[src/rtl/fixed_to_float_seq.sv]
// Sequential signed fixed-point to IEEE-754-style float converter.
// Normalizes one bit per clock, then rounds to nearest-even and saturates or flushes the exponent.
module fixed_to_float_seq #(
    parameter int FLOATSIZE      = 32,
    parameter int FIXEDSIZE      = 32,
    parameter int RADIXPOINTSIZE = 6,
    parameter int EXPONENTBITS   = 8,
    parameter int MANTISSABITS   = 23,
    parameter int BIAS           = 2**(EXPONENTBITS-1)-1
) (
    input  logic                      Clk,
    input  logic                      Rst,
    input  logic                      InStart,
    input  logic [FIXEDSIZE-1:0]      InFixed,
    input  logic [RADIXPOINTSIZE-1:0] InRadixPoint,
    output logic [FLOATSIZE-1:0]      OutFloat,
    output logic                      OutDone,
    output logic                      OutBusy,
    output logic                      OutOverflow,
    output logic                      OutUnderflow
);
    localparam int N   = FIXEDSIZE;
    localparam int M   = MANTISSABITS;
    localparam int E   = EXPONENTBITS;
    localparam int LZW = $clog2(N);
    localparam int EBW = E + 3;
    localparam int MW1 = M + 1;

    localparam logic [1:0] IDLE  = 2'd0;
    localparam logic [1:0] NORM  = 2'd1;
    localparam logic [1:0] ROUND = 2'd2;

    localparam logic signed [EBW-1:0] EXP_MAX  = EBW'((2**E) - 1);
    localparam logic signed [EBW-1:0] EXP_ZERO = '0;

    logic [1:0]                state;
    logic                      sign;
    logic [N-1:0]              mag;
    logic [LZW-1:0]            lz;
    logic [RADIXPOINTSIZE-1:0] radix;

    logic [N-1:0]              abs_in;
    logic [M-1:0]              mant;
    logic                      guard;
    logic                      sticky;
    logic signed [EBW-1:0]     exp_unb;
    logic signed [EBW-1:0]     exp_bias;
    logic signed [EBW-1:0]     exp_rnd;
    logic [M:0]                mant_sum;
    logic [M-1:0]              mant_rnd;
    logic                      round_up;
    logic [FLOATSIZE-1:0]      next_float;
    logic                      next_ovf;
    logic                      next_unf;

    // Two's-complement negation of the most-negative value yields 2^(N-1), which is its true magnitude.
    assign abs_in  = InFixed[N-1] ? -InFixed : InFixed;
    assign OutBusy = (state == NORM) || (state == ROUND);

    generate
        if (N - 1 > M) begin : g_round
            assign mant  = mag[N-2 -: M];
            assign guard = mag[N-2-M];
            if (N - 2 - M > 0) begin : g_sticky
                assign sticky = |mag[N-3-M:0];
            end else begin : g_no_sticky
                assign sticky = 1'b0;
            end
        end else begin : g_pad
            assign mant   = M'(mag[N-2:0]) << (M - N + 1);
            assign guard  = 1'b0;
            assign sticky = 1'b0;
        end
    endgenerate

    // NOTE: every variable written here gets a value before any branch, so no latch is inferred.
    always_comb begin
        next_float = '0;
        next_ovf   = 1'b0;
        next_unf   = 1'b0;
        exp_unb    = EBW'(N - 1) - EBW'(lz) - EBW'(radix);
        exp_bias   = exp_unb + EBW'(BIAS);
        round_up   = guard & (sticky | mant[0]);
        mant_sum   = {1'b0, mant} + MW1'(round_up);
        exp_rnd    = exp_bias + EBW'(mant_sum[M]);
        mant_rnd   = mant_sum[M] ? '0 : mant_sum[M-1:0];
        if (mag == '0) begin
            next_float = '0;
        end else if (exp_rnd >= EXP_MAX) begin
            next_float = {sign, {E{1'b1}}, {M{1'b0}}};
            next_ovf   = 1'b1;
        end else if (exp_rnd <= EXP_ZERO) begin
            next_float = {sign, {E{1'b0}}, {M{1'b0}}};
            next_unf   = 1'b1;
        end else begin
            next_float = {sign, exp_rnd[E-1:0], mant_rnd};
        end
    end

    // NOTE: state is updated with non-blocking assignments so every register samples pre-edge values.
    always_ff @(posedge Clk or posedge Rst) begin
        if (Rst) begin
            state        <= IDLE;
            sign         <= 1'b0;
            mag          <= '0;
            lz           <= '0;
            radix        <= '0;
            OutFloat     <= '0;
            OutDone      <= 1'b0;
            OutOverflow  <= 1'b0;
            OutUnderflow <= 1'b0;
        end else begin
            OutDone <= 1'b0;
            case (state)
                IDLE: begin
                    if (InStart) begin
                        sign  <= InFixed[N-1];
                        mag   <= abs_in;
                        radix <= InRadixPoint;
                        lz    <= '0;
                        state <= (abs_in == '0 || abs_in[N-1]) ? ROUND : NORM;
                    end
                end
                NORM: begin
                    // Leave on the shift that sets the MSB, so ROUND follows 1+Lz edges after start.
                    mag <= mag << 1;
                    lz  <= lz + LZW'(1);
                    if (mag[N-2]) begin
                        state <= ROUND;
                    end
                end
                ROUND: begin
                    OutFloat     <= next_float;
                    OutOverflow  <= next_ovf;
                    OutUnderflow <= next_unf;
                    OutDone      <= 1'b1;
                    state        <= IDLE;
                end
                default: state <= IDLE;
            endcase
        end
    end
endmodule

[config.mk]
export PLATFORM = ihp-sg13g2
export DESIGN_NAME = fixed_to_float_seq
export DESIGN_NICKNAME = d
export VERILOG_FILES = /design/src/rtl/fixed_to_float_seq.sv
export SDC_FILE = /design/constraint.sdc
export NUM_CORES = 1
export LEC_CHECK = 0
export BUFFER_PORTS_ARGS = -buffer_cell sg13g2_buf_2
export CAP_MARGIN = 20
export CORE_MARGIN = 20
export CORE_UTILIZATION = 62
export CTS_BUF_LIST = sg13g2_buf_16
export CTS_CLUSTER_SIZE = 6
export DETAILED_ROUTE_END_ITERATION = 8
export PLACE_DENSITY = 0.93
export SYNTH_ARGS = -nofsm -noshare
export SYNTH_HDL_FRONTEND = slang
export SYNTH_SLANG_ARGS = --single-unit
[constraint.sdc]
create_clock -name Clk -period 5.3 [get_ports Clk]
set_input_delay 0.265 -clock Clk [delete_from_list [all_inputs] [get_ports Clk]]
set_output_delay 0.265 -clock Clk [all_outputs]
set_load 0.005 [all_outputs]
# == After elaboration in Yosys (flattened, before gate mapping) ==
# Cells that the tools add are included.
# word_totals
ff_bits,81
in_bits,41
output_inout_bits,36
wordCells,53
# classes
n_addsub,7
magnitude_cmp,2
eq_ne,4
muxes,19
bitwise,2
reduce_logical,10
# op_table
op,count
$mux 32,3
$logic_not 32->1,2
$pmux 32 s2,1
$mux 31,2
$neg 32->32,1
$add 23x1->24,1
$mux 23,1
$add 9x2->10,1
$ge 10x9->1 const B,1
$le 10x1->1 const B,1
$pmux 5 s2,1
$add 8x8->9 const B,1
$sub 6x7->8,1
$reduce_or 7->1,1
$mux 1,6
$mux 2,3
$reduce_and 2->1,3
$sub 5x5->6 const A,1
$add 5x1->5 const B,1
$mux 5,1
$ne 2x2->1 const B,2
$pmux 2 s2,1
$eq 2x1->1 const B,1
$eq 2x2->1 const B,1
5 further kinds,6

# == Logic depth before layout (Yosys ltp) ==
# Gate-level depths: netlist of run 1.
# logic_depth
ltp_word,9
depth_mapped,10
mapped_depth_nobuf,7

# == Worst setup path before layout of run 1 ==
# No wires, ideal clock.
# synth_timing
path_type,register to register
start,reg mag[9]
end,reg OutFloat[29]
setup_time_ps,119
arrival_time_ps,1408
required_ps,5181
path_slack_ps,3773
path_stages_with_launch,10
path_buffers,2
period_less_slack_ps,1527
path_cell_list,dfrbpq_1 buf_8 nand4_1 buf_4 nor4_2 a22oi_1 or4_1 a221oi_1 o21ai_1 a21o_1
# synth_between
elab_chain_len,6
word_cells_on_any_way,8
cone_classes,add/sub (2); order compare (2); mux (3); reduce/logical (1)
# synth_rtl
item,line,text
start: declaration,38,logic [N-1:0] mag;
start signal: assignment,118,mag <= abs_in;
start signal: assignment,126,mag <= mag << 1;
$add 23x1->24,84,"mant_sum = {1'b0, mant} + MW1'(round_up);"
$add 9x2->10,85,exp_rnd = exp_bias + EBW'(mant_sum[M]);
$le 10x1->1,92,end else if (exp_rnd <= EXP_ZERO) begin
$mux 31,92,
$mux 31,89,end else if (exp_rnd >= EXP_MAX) begin
$mux 32 (*),87,if (mag == '0) begin
end signal: assignment,133,OutFloat <= next_float;
end: declaration,16,"output logic [FLOATSIZE-1:0] OutFloat,"
# Mark *: on every way between the ends. The rest lies on a longest branch, timed or not.
# A chain may end at the register's enable or synchronous reset.

# == Final worst setup path of run 1 ==
# layout_timing
start,reg mag[7]
end,reg OutFloat[30]
# layout_between
elab_chain_len,7
word_cells_on_any_way,9
cone_classes,add/sub (2); order compare (2); mux (3); bitwise (1); reduce/logical (1)
# layout_rtl
item,line,text
$and 1x1->1,83,round_up = guard & (sticky | mant[0]);
$add 23x1->24,84,
$add 9x2->10,85,
$le 10x1->1,92,
$mux 31,92,
$mux 31,89,
$mux 32 (*),87,
# Marked as above.

==> results.md, run 1 <==
* Status: finished, violations left
* Failing checks: fanout limit
* CTS tree: built
* Worst setup EP type: flip-flop
* H-tree depth at 4
* Yosys warnings at 1
* Flops & latches, synth at 79
* Largest net degree at the start of global routing at 17
* Clock Root Buffer: buf_16
* Final Skew at 13.0 ps
* Die Height at 156 um
* CP Class: flip-flop to flip-flop
* Syn Area/Cell at 15.5 um2
* N_taps at 0
* Vias in the first global route at 4189
* Antenna fix cells at 0
* Design Power at 2680 uW
* CTS sink count at 79
* Place WS at 3460 ps
* Fraction of layout instances using a drive strength above 1 at 15.2%
* First-pass GRT wire length at 27300 um
* Initial Utilization at 63.9%
* Synthesized area at 8380 um2
* Routability Congestion at 0.539
* Int Pwr at 1920 uW
* I/O pin count at 77
* Post-Syn Instances at 540
* Largest buffer count on any clock path at 2
* Hold_buf cts at 0
* Clock group share of total power at 24.3%
* Die area at 24400 um2
* Total CTS buffers at 17
* Slew of the pin with the lowest slew margin at 329 ps
* Hold Fails Final Rpt at 0
* Static leakage at 0.294 uW
* Drt first pass iters at 4
* Tmin final at 1920 ps
* WHS at 214 ps
* Unrepaired setup endpoints after global routing: false
* Switch Pwr at 763 uW
* Final period util at 36.2%
* Yosys top cell area share at 46.2%
* Initial antenna violation count at 0
* Setup TNS Final at 0 ps
* Max-slew violations at 0
* Postcts setup bufs at 0
* Area growth, synth to finish at 15.1%
* CP required at 5380 ps
* Reg clk slew, reported paths at 20 ps
* Top cells by area, synth: dfrbpq_1, o21ai_1, nand2_1
* Critical Path AT at 2000 ps
* Setup-failing EPs final at 0
* Yosys cell types at 29
* Detailed Place HPWL at 13100 um
* Via Count at 4253
* CP Max Fanout at 8
* Synth top cells by count: o21ai_1, dfrbpq_1, nand2_1, buf_1, a22oi_1
* IO Port Bufs at 74
* Tot GR Track Use at 9.86%
* Switch share at 28.4%
* Max cap viols at 0
* Sequential element share of the synthesized area at 46.2%
* Drt wl/cell at 28.1 um
* Sequential share of power at 50.0%
* Max-fanout violation count at 1
* Worst Hold Class: input port to flip-flop
* Final core utilization at 73.5%
* Worst setup margin at 3380 ps
* Pwr dens at 278 nW/um2
* Rows at 30
* Core Footprint at 13100 um2
* Via density at 6.86
* DR iter-0 viols at 321
* Post_cts resized at 0
* Combinational share of power at 25.7%
* Post-DRT Antenna Nets at 0
* # nets final at 662
* Achievable Freq at 0.521 GHz
* Overflow after GRT at 0
* Later-pin clock latency in the skew report at 220 ps
* Area leader, netlist: dfrbpq_1
* Top FF cell, synth: dfrbpq_1
* Die width at 156 um
* Slew headroom at 86.9%
* Most frequent cell after synthesis: o21ai_1
* Remaining DRCs at 0
* R2r setup slk at 3380 ps
* Peak VDD IR at 0.00275 V
* Final WL at 17400 um
* Crit start category: flip-flop
==> kinds of logic (layout without fill, tap and decap cells) <==
logic type / Yosys count / after routing / share of synthesized area [%]
AND/OR/NAND/NOR: 180 / 180 / 18.8
AO/OA/AOI/OAI: 139 / 139 / 16.1
flip-flops: 79 / 79 / 46.2
buffers and inverters: 76 / 155 / 7.30
XOR/XNOR: 60 / 60 / 10.4
multiplexers: 5 / 5 / 1.08
other: 1 / 2 / 0.0866
==> flip-flops by register name, summed over array words and instances, names as in the netlist <==
register / flops
mag: 32
OutDone: 1
OutFloat: 32
sign: 1
radix: 6
state: 2
lz: 5
==> power groups by stage <==
stage          clock [uW]  combinational [uW]  sequential (uW)
2_1_floorplan           0                 551             1240
3_3_place_gp            0                 635             1320
3_5_place_dp            0                 665             1340
4_1_cts               657                 683             1340
5_1_grt               683                 758             1360
6_report              652                 688             1340
==> worst max-delay path: stages (launching register included) <==
cell and delay, ps:
dfrbpq_1 260, nand4_1 330, nor4_2 280, a22oi_1 150, or4_1 270, a221oi_1 230
o21ai_1 150, o21ai_1 120
==> per-stage QoR <==
stage	cell area [um2]	instances
6_report	9650	620
5_1_grt	9650	620
4_1_cts	9650	620
3_5_place_dp	8870	602
3_3_place_gp	8870	602
2_1_floorplan	8390	541
==> routing by layer <==
metal	GRT usage (%)	vias up	wire (um)
Metal1	-	2072	-
Metal2	25.7	1942	8700
Metal3	14.9	233	7390
Metal4	0.171	6	1230
Metal5	0	-	74
==> layout make-up <==
cell class	count	area (um2)
Clock buffer	17	771
Clock inverter	1	5.44
Fill cell	542	3470
Inverter	19	103
Multi-Input combinational cell	384	3890
Sequential cell	79	3870
Tie cell	2	14.5
Timing Repair Buffer	118	991
==> path summary, 6_finish.rpt <==
check	startpoint	endpoint	depth (start not counted)
worst max-delay path	mag[7]	OutFloat[30]	7
worst min-delay path	InRadixPoint[5]	radix[5]	3
worst max register to register	mag[7]	OutFloat[30]	7
worst min register to register	OutFloat[6]	OutFloat[6]	2
max in group asynchronous	Rst	mag[21]	6
min in group asynchronous	Rst	OutFloat[30]	2
==> cells in the final DEF, fill, tap and decap left out, drive strengths merged <==
| cell type | n |
|---|---|
| and2 | 8 |
| buf | 135 |
| nor3 | 12 |
| nor4 | 14 |
| nand2b | 8 |
| a21o | 5 |
| nand2 | 78 |
| or2 | 6 |
| nand3 | 12 |
| xor2 | 27 |
| inv | 20 |
| and4 | 1 |
| mux2 | 5 |
| nand4 | 13 |
| xnor2 | 33 |
| nor2b | 6 |
| dfrbpq | 79 |
| a22oi | 38 |
| a221oi | 1 |
| nor2 | 16 |
| o21ai | 88 |
| or3 | 3 |
| tielo | 2 |
| or4 | 3 |
| a21oi | 7 |
Note: power is estimated with default switching activity, not from simulation.
==> inputs of run 2 (changes only) <==
CORE_UTILIZATION = 58   (was 62)
PLACE_DENSITY = 0.88   (was 0.93)
clock period = 1.95 ns   (was 5.3 ns; I/O delays follow)
==> run 2 against run 1 <==
The flow still finishes with violations (fanout limit); total power grew to 2.7 times the previous value; routed wire length is 2.3% lower; sequential power rose to 2.7 times the previous value; sequential share of layout area down 0.36 points; utilization down 4.3 points; global-route usage decreased by 0.87 points; clock skew is 7.6 ps lower; critical path depth unchanged; highest routed layer unchanged; via count up 0.45%; die area up 5.1%; register-to-register slack lost 3200 ps.
==> results.md, run 2 (same netlist as run 1, synthesis figures left out) <==
* R2r setup slk at 190 ps (was 3380 ps)
* Status: finished, violations left (unchanged)
* Routed wire length on Metal4 at 967 um (was 1230 um)
* Static leakage at 0.347 uW (was 0.294 uW)
* Vias in the first global route at 4140 (was 4189)
* Die Height at 160 um (was 156 um)
* CTS tree: built (unchanged)
* IO Port Bufs at 74 (unchanged)
* R2R Path End: OutFloat[29] (was OutFloat[30])
* Peak VDD IR at 0.0127 V (was 0.00275 V)
* Final Skew at 5.42 ps (was 13.0 ps)
* Metal2 wire length at 8480 um (was 8700 um)
* Clock group share of total power at 24.3% (about the same)
* Antenna fix cells at 0 (unchanged)
* Slowest CP cell: or4_1 (was nand4_1)
* Via density at 6.76 (was 6.86)
* Switch share at 28.1% (was 28.4%)
* Combinational share of power at 26.2% (was 25.7%)
* Post-route cell area at 9730 um2 (was 9650 um2)
* Worst Hold Class: input port to flip-flop (unchanged)
* CP Max Fanout at 8 (unchanged)
* H-tree depth at 4 (unchanged)
* Reg clk slew, reported paths at 20 ps (about the same)
* Later-pin clock latency in the skew report at 210 ps (was 220 ps)
* Final period util at 90.4% (was 36.2%)
* Worst R2R Path Depth at 7 (unchanged)
* Fraction of layout instances using a drive strength above 1 at 14.9% (was 15.2%)
* Setup TNS Final at 0 ps (unchanged)
* Worst setup EP type: flip-flop (unchanged)
* Core Footprint at 14100 um2 (was 13100 um2)
* Min-Delay Endpoint: radix[1] (was radix[5])
* Hold Fails Final Rpt at 0 (unchanged)
* Most frequent cells in the layout: o21ai_1, dfrbpq_1, nand2_1 (unchanged)
* CP peak stage delay at 270 ps (was 330 ps)
* Most common cell after layout, fill and taps aside: o21ai_1 (unchanged)
* Total CTS buffers at 17 (unchanged)
* Overflow after GRT at 0 (unchanged)
* N_taps at 0 (unchanged)
* Initial Utilization at 59.6% (was 63.9%)
* Hold Path Stages at 3 (unchanged)
* CTS sink count at 79 (unchanged)
* Slew headroom at 85.4% (was 86.9%)
* Fillers at 625 (was 542)
* CP required at 2040 ps (was 5380 ps)
* # nets final at 674 (was 662)
* Setup crit start: mag[7] (unchanged)
* Remaining DRCs at 0 (unchanged)
* Cell Area, Placed at 8960 um2 (was 8870 um2)
* Achievable Freq at 0.567 GHz (was 0.521 GHz)
* CP Cell Sequence: nand4_1 -> nor4_2 -> a22oi_1 -> or4_1 -> a221oi_1 -> o21ai_1 -> a21o_1 (was nand4_1 -> nor4_2 -> a22oi_1 -> or4_1 -> a221oi_1 -> o21ai_1 -> o21ai_1)
* Int Pwr at 5240 uW (was 1920 uW)
* Rows at 31 (was 30)
* I/O pin count at 77 (unchanged)
* Area growth, synth to finish at 16.2% (was 15.1%)
* CP Class: flip-flop to flip-flop (unchanged)
* Pwr dens at 748 nW/um2 (was 278 nW/um2)
* Critical Path AT at 1860 ps (was 2000 ps)
* Routability Congestion at 0.536 (was 0.539)
* Die width at 160 um (was 156 um)
* Largest net degree at the start of global routing at 17 (unchanged)
* First-pass GRT wire length at 26900 um (was 27300 um)
* Top Registers: OutFloat x32, mag x32, radix x6 (unchanged)
* Crit start category: flip-flop (unchanged)
* DR iter-0 viols at 383 (was 321)
* Post_cts resized at 0 (unchanged)
* Max-slew violations at 0 (unchanged)
* Routed wl Metal3 at 7530 um (was 7390 um)
* Max-fanout violation count at 1 (unchanged)
* Postcts setup bufs at 0 (unchanged)
* Final WL at 17000 um (was 17400 um)
* Switch Pwr at 2050 uW (was 763 uW)
* Drt wl/cell at 26.9 um (was 28.1 um)
* Via Count at 4272 (was 4253)
* Clock Root Buffer: buf_16 (unchanged)
* Detailed Place HPWL at 13100 um (about the same)
* Drt first pass iters at 5 (was 4)
* Initial antenna violation count at 0 (unchanged)
* Max cap viols at 0 (unchanged)
* Tot GR Track Use at 8.99% (was 9.86%)
* Post-DRT Antenna Nets at 0 (unchanged)
* Die area at 25700 um2 (was 24400 um2)
* Unrepaired setup endpoints after global routing: false (unchanged)
* Largest buffer count on any clock path at 2 (unchanged)
* Sequential share of power at 49.5% (was 50.0%)
* Tmin final at 1760 ps (was 1920 ps)
* Setup-failing EPs final at 0 (unchanged)
* Hold_sp: InRadixPoint[1] (was InRadixPoint[5])
* Slew of the pin with the lowest slew margin at 367 ps (was 329 ps)
* R2R Path Start: mag[7] (unchanged)
* Hold_buf cts at 0 (unchanged)
* Failing checks: fanout limit (unchanged)
[run 2: cell count changes in the layout (fill, tap and decap cells not counted), sizes merged]
cell and change:
buf +12
[run 2: area by class of cell]
type                            instances  area (um2)  area share [%]
Multi-Input combinational cell        384        3890            40.0
Sequential cell                        79        3870            39.8
Clock inverter                          1        5.44          0.0559
Inverter                               19         103            1.06
Tie cell                                2        14.5           0.149
Clock buffer                           17         771            7.92
Timing Repair Buffer                  130        1080            11.1
[run 2: power by group through the flow]
stage               clock network [uW]  logic, uW  registers [uW]
global placement                     0       1800            3570
global route                      1840       2120            3670
floorplan                            0       1500            3380
finish                            1770       1910            3610
detailed placement                   0       1860            3600
CTS                               1780       1900            3600
[run 2: worst max path at each step]
stage                    to  slack, ps  depth (start not counted)
2_1_floorplan       OutDone        270                          1
3_3_place_gp   OutFloat[29]        330                          7
3_5_place_dp   OutFloat[29]        240                          7
4_1_cts        OutFloat[29]        230                          7
5_1_grt        OutFloat[29]         70                          7
6_report       OutFloat[29]        190                          7
[run 2: stage by stage]
| stage | setup WS (ps) | util (%) | cells | power, uW | hold slack, ps |
|---|---|---|---|---|---|
| floorplan | 273 | - | 541 | 4870 | 193 |
| CTS | 225 | 69.2 | 632 | 7270 | 30.1 |
| global route | 70.0 | 69.2 | 632 | 7630 | 34.8 |
| detailed placement | 238 | 63.7 | 614 | 5460 | 265 |
| finish | 187 | 69.2 | 632 | 7280 | 47.6 |
| global placement | 325 | 63.7 | 614 | 5370 | 261 |
[run 2: critical path, delay by kind of cell, from the launching register on]
| kind | cells | cell delay [ps] |
|---|---|---|
| simple gates | 3 | 710 |
| compound gates | 4 | 660 |
| flops | 1 | 260 |
[run 2: layer usage]
metal	GRT usage (%)	up-vias	part of all wire, %
Metal1	-	2091	-
Metal2	23.2	1966	50
Metal3	13.6	213	44
Metal4	0.388	2	5.7
Metal5	0	-	0.035
==> inputs of run 3 (changes only) <==
CORE_MARGIN = 24   (was 20)
CORE_UTILIZATION = 62   (was 58)
PLACE_DENSITY = 0.93   (was 0.88)
clock period = 2.3 ns   (was 1.95 ns; I/O delays follow)
==> run 3 against run 2 <==
The flow still finishes with violations (fanout limit); final cell count fell by 1.9%; die area rose by 5.1%; count of clock-buffer cells in the layout unchanged; utilization grew 4.0 points; via count rose by 2.1%; worst setup slack better by 160 ps; clock skew down 1.4 ps; design area down 0.88%; total power decreased by 15%; critical endpoint unchanged.
==> results.md, run 3 (same netlist as run 1, synthesis figures left out) <==
* Die width at 164 um (was 160 um)
* Die Height at 164 um (was 160 um)
* Largest net degree at the start of global routing at 17 (unchanged)
* Reg clk slew, reported paths at 20 ps (about the same)
* Rows at 30 (was 31)
* Post-route cell area at 9650 um2 (was 9730 um2)
* Via Count at 4363 (was 4272)
* Failing checks: fanout limit (unchanged)
* Fraction of layout instances using a drive strength above 1 at 15.3% (was 14.9%)
* Hold Path Stages at 3 (unchanged)
* Later-pin clock latency in the skew report at 210 ps (about the same)
* Status: finished, violations left (unchanged)
* Initial antenna violation count at 0 (unchanged)
* Postcts setup bufs at 0 (unchanged)
* CTS tree: built (unchanged)
* First-pass GRT wire length at 27700 um (was 26900 um)
* Largest buffer count on any clock path at 2 (unchanged)
* Routability Congestion at 0.544 (was 0.536)
* Peak VDD IR at 0.00916 V (was 0.0127 V)
* Detailed Place HPWL at 13600 um (was 13100 um)
* Remaining DRCs at 0 (unchanged)
* Worst Hold Class: input port to flip-flop (unchanged)
* Cell Area, Placed at 8870 um2 (was 8960 um2)
* Final Skew at 4.03 ps (was 5.42 ps)
* Die area at 27000 um2 (was 25700 um2)
* Post-DRT Antenna Nets at 0 (unchanged)
* Unrepaired setup endpoints after global routing: false (unchanged)
* Final period util at 84.8% (was 90.4%)
* Worst R2R Path Depth at 7 (unchanged)
* Clock Root Buffer: buf_16 (unchanged)
* # nets final at 662 (was 674)
* Achievable Freq at 0.513 GHz (was 0.567 GHz)
* Initial Utilization at 63.6% (was 59.6%)
* DR iter-0 viols at 377 (was 383)
* Pwr dens at 641 nW/um2 (was 748 nW/um2)
* CP Max Fanout at 8 (unchanged)
* Design Power at 6180 uW (was 7280 uW)
* Setup TNS Final at 0 ps (unchanged)
* Post_cts resized at 0 (unchanged)
* CP Class: flip-flop to flip-flop (unchanged)
* Critical Path AT at 2040 ps (was 1860 ps)
* Top Registers: OutFloat x32, mag x32, radix x6 (unchanged)
* Tot GR Track Use at 9.04% (was 8.99%)
* CTS sink count at 79 (unchanged)
* Most common cell after layout, fill and taps aside: o21ai_1 (unchanged)
* Total CTS buffers at 17 (unchanged)
* Area growth, synth to finish at 15.1% (was 16.2%)
* Vias in the first global route at 4210 (was 4140)
* N_taps at 0 (unchanged)
* Hold_buf cts at 0 (unchanged)
* Overflow after GRT at 0 (unchanged)
* Hold Fails Final Rpt at 0 (unchanged)
* I/O pin count at 77 (unchanged)
* CP required at 2390 ps (was 2040 ps)
* Drt wl/cell at 28.5 um (was 26.9 um)
* Worst setup EP type: flip-flop (unchanged)
* Crit start category: flip-flop (unchanged)
* Core Footprint at 13200 um2 (was 14100 um2)
* Max-fanout violation count at 1 (unchanged)
* H-tree depth at 4 (unchanged)
* Max-slew violations at 0 (unchanged)
* WHS at 65.0 ps (was 47.6 ps)
* IO Port Bufs at 74 (unchanged)
* Via density at 7.04 (was 6.76)
* Slew headroom at 86.0% (was 85.4%)
* Slew of the pin with the lowest slew margin at 351 ps (was 367 ps)
* Final WL at 17700 um (was 17000 um)
* Tmin final at 1950 ps (was 1760 ps)
* Fillers at 533 (was 625)
* Max cap viols at 0 (unchanged)
* Static leakage at 0.301 uW (was 0.347 uW)
* Most frequent cells in the layout: o21ai_1, dfrbpq_1, nand2_1 (unchanged)
* Antenna fix cells at 0 (unchanged)
* Setup-failing EPs final at 0 (unchanged)
* Drt first pass iters at 5 (unchanged)
## run 3: cell count changes in the layout (fill, tap and decap cells not counted)
cell	previous run	this run
buf_1	56	43
buf_2	74	75
## run 3: final cells by class
cell class | instances | area (um2) | share of cell area, %
clock inverter | 1 | 5.44 | 0.0564
tie | 2 | 14.5 | 0.150
sequential | 79 | 3870 | 40.1
multi-input combinational | 384 | 3890 | 40.3
clock buffer | 17 | 771 | 7.99
timing repair buffer | 118 | 992 | 10.3
inverter | 19 | 103 | 1.07
## run 3: final timing paths
kind                                     end             from  slack (ps)
worst max register to register  OutFloat[29]           mag[7]         350
max in group asynchronous        OutFloat[4]              Rst        1570
min in group asynchronous            mag[10]              Rst         440
worst min-delay path                radix[5]  InRadixPoint[5]          60
worst max-delay path            OutFloat[29]           mag[7]         350
worst min register to register   OutFloat[5]      OutFloat[5]         280
## run 3: worst max-delay path: stages (launching register included)
cell      delay [ps]
dfrbpq_1         260
nand4_1          330
nor4_2           290
a22oi_1          150
or4_1            280
a221oi_1         220
o21ai_1          150
a21o_1           150
## run 3: report_power, final
group | total (uW) | internal, uW | switching [uW]
Combinational | 1600 | 669 | 930
Clock | 1490 | 1070 | 427
Sequential | 3090 | 2690 | 401
## run 3: per-stage QoR
stage / worst slack [ps] / std cells / util (%)
2_1_floorplan: 606 / 541 / -
3_3_place_gp: 541 / 602 / 67.4
3_5_place_dp: 404 / 602 / 67.4
4_1_cts: 388 / 620 / 73.3
5_1_grt: 179 / 620 / 73.3
6_report: 350 / 620 / 73.3
## run 3: per-layer routing
layer | wire length (um) | track usage, % | share of wire [%]
Metal4 | 1230 | 0.305 | 7.0
Metal2 | 8900 | 23.6 | 50
Metal5 | 9 | 0 | 0.051
Metal3 | 7510 | 13.4 | 43
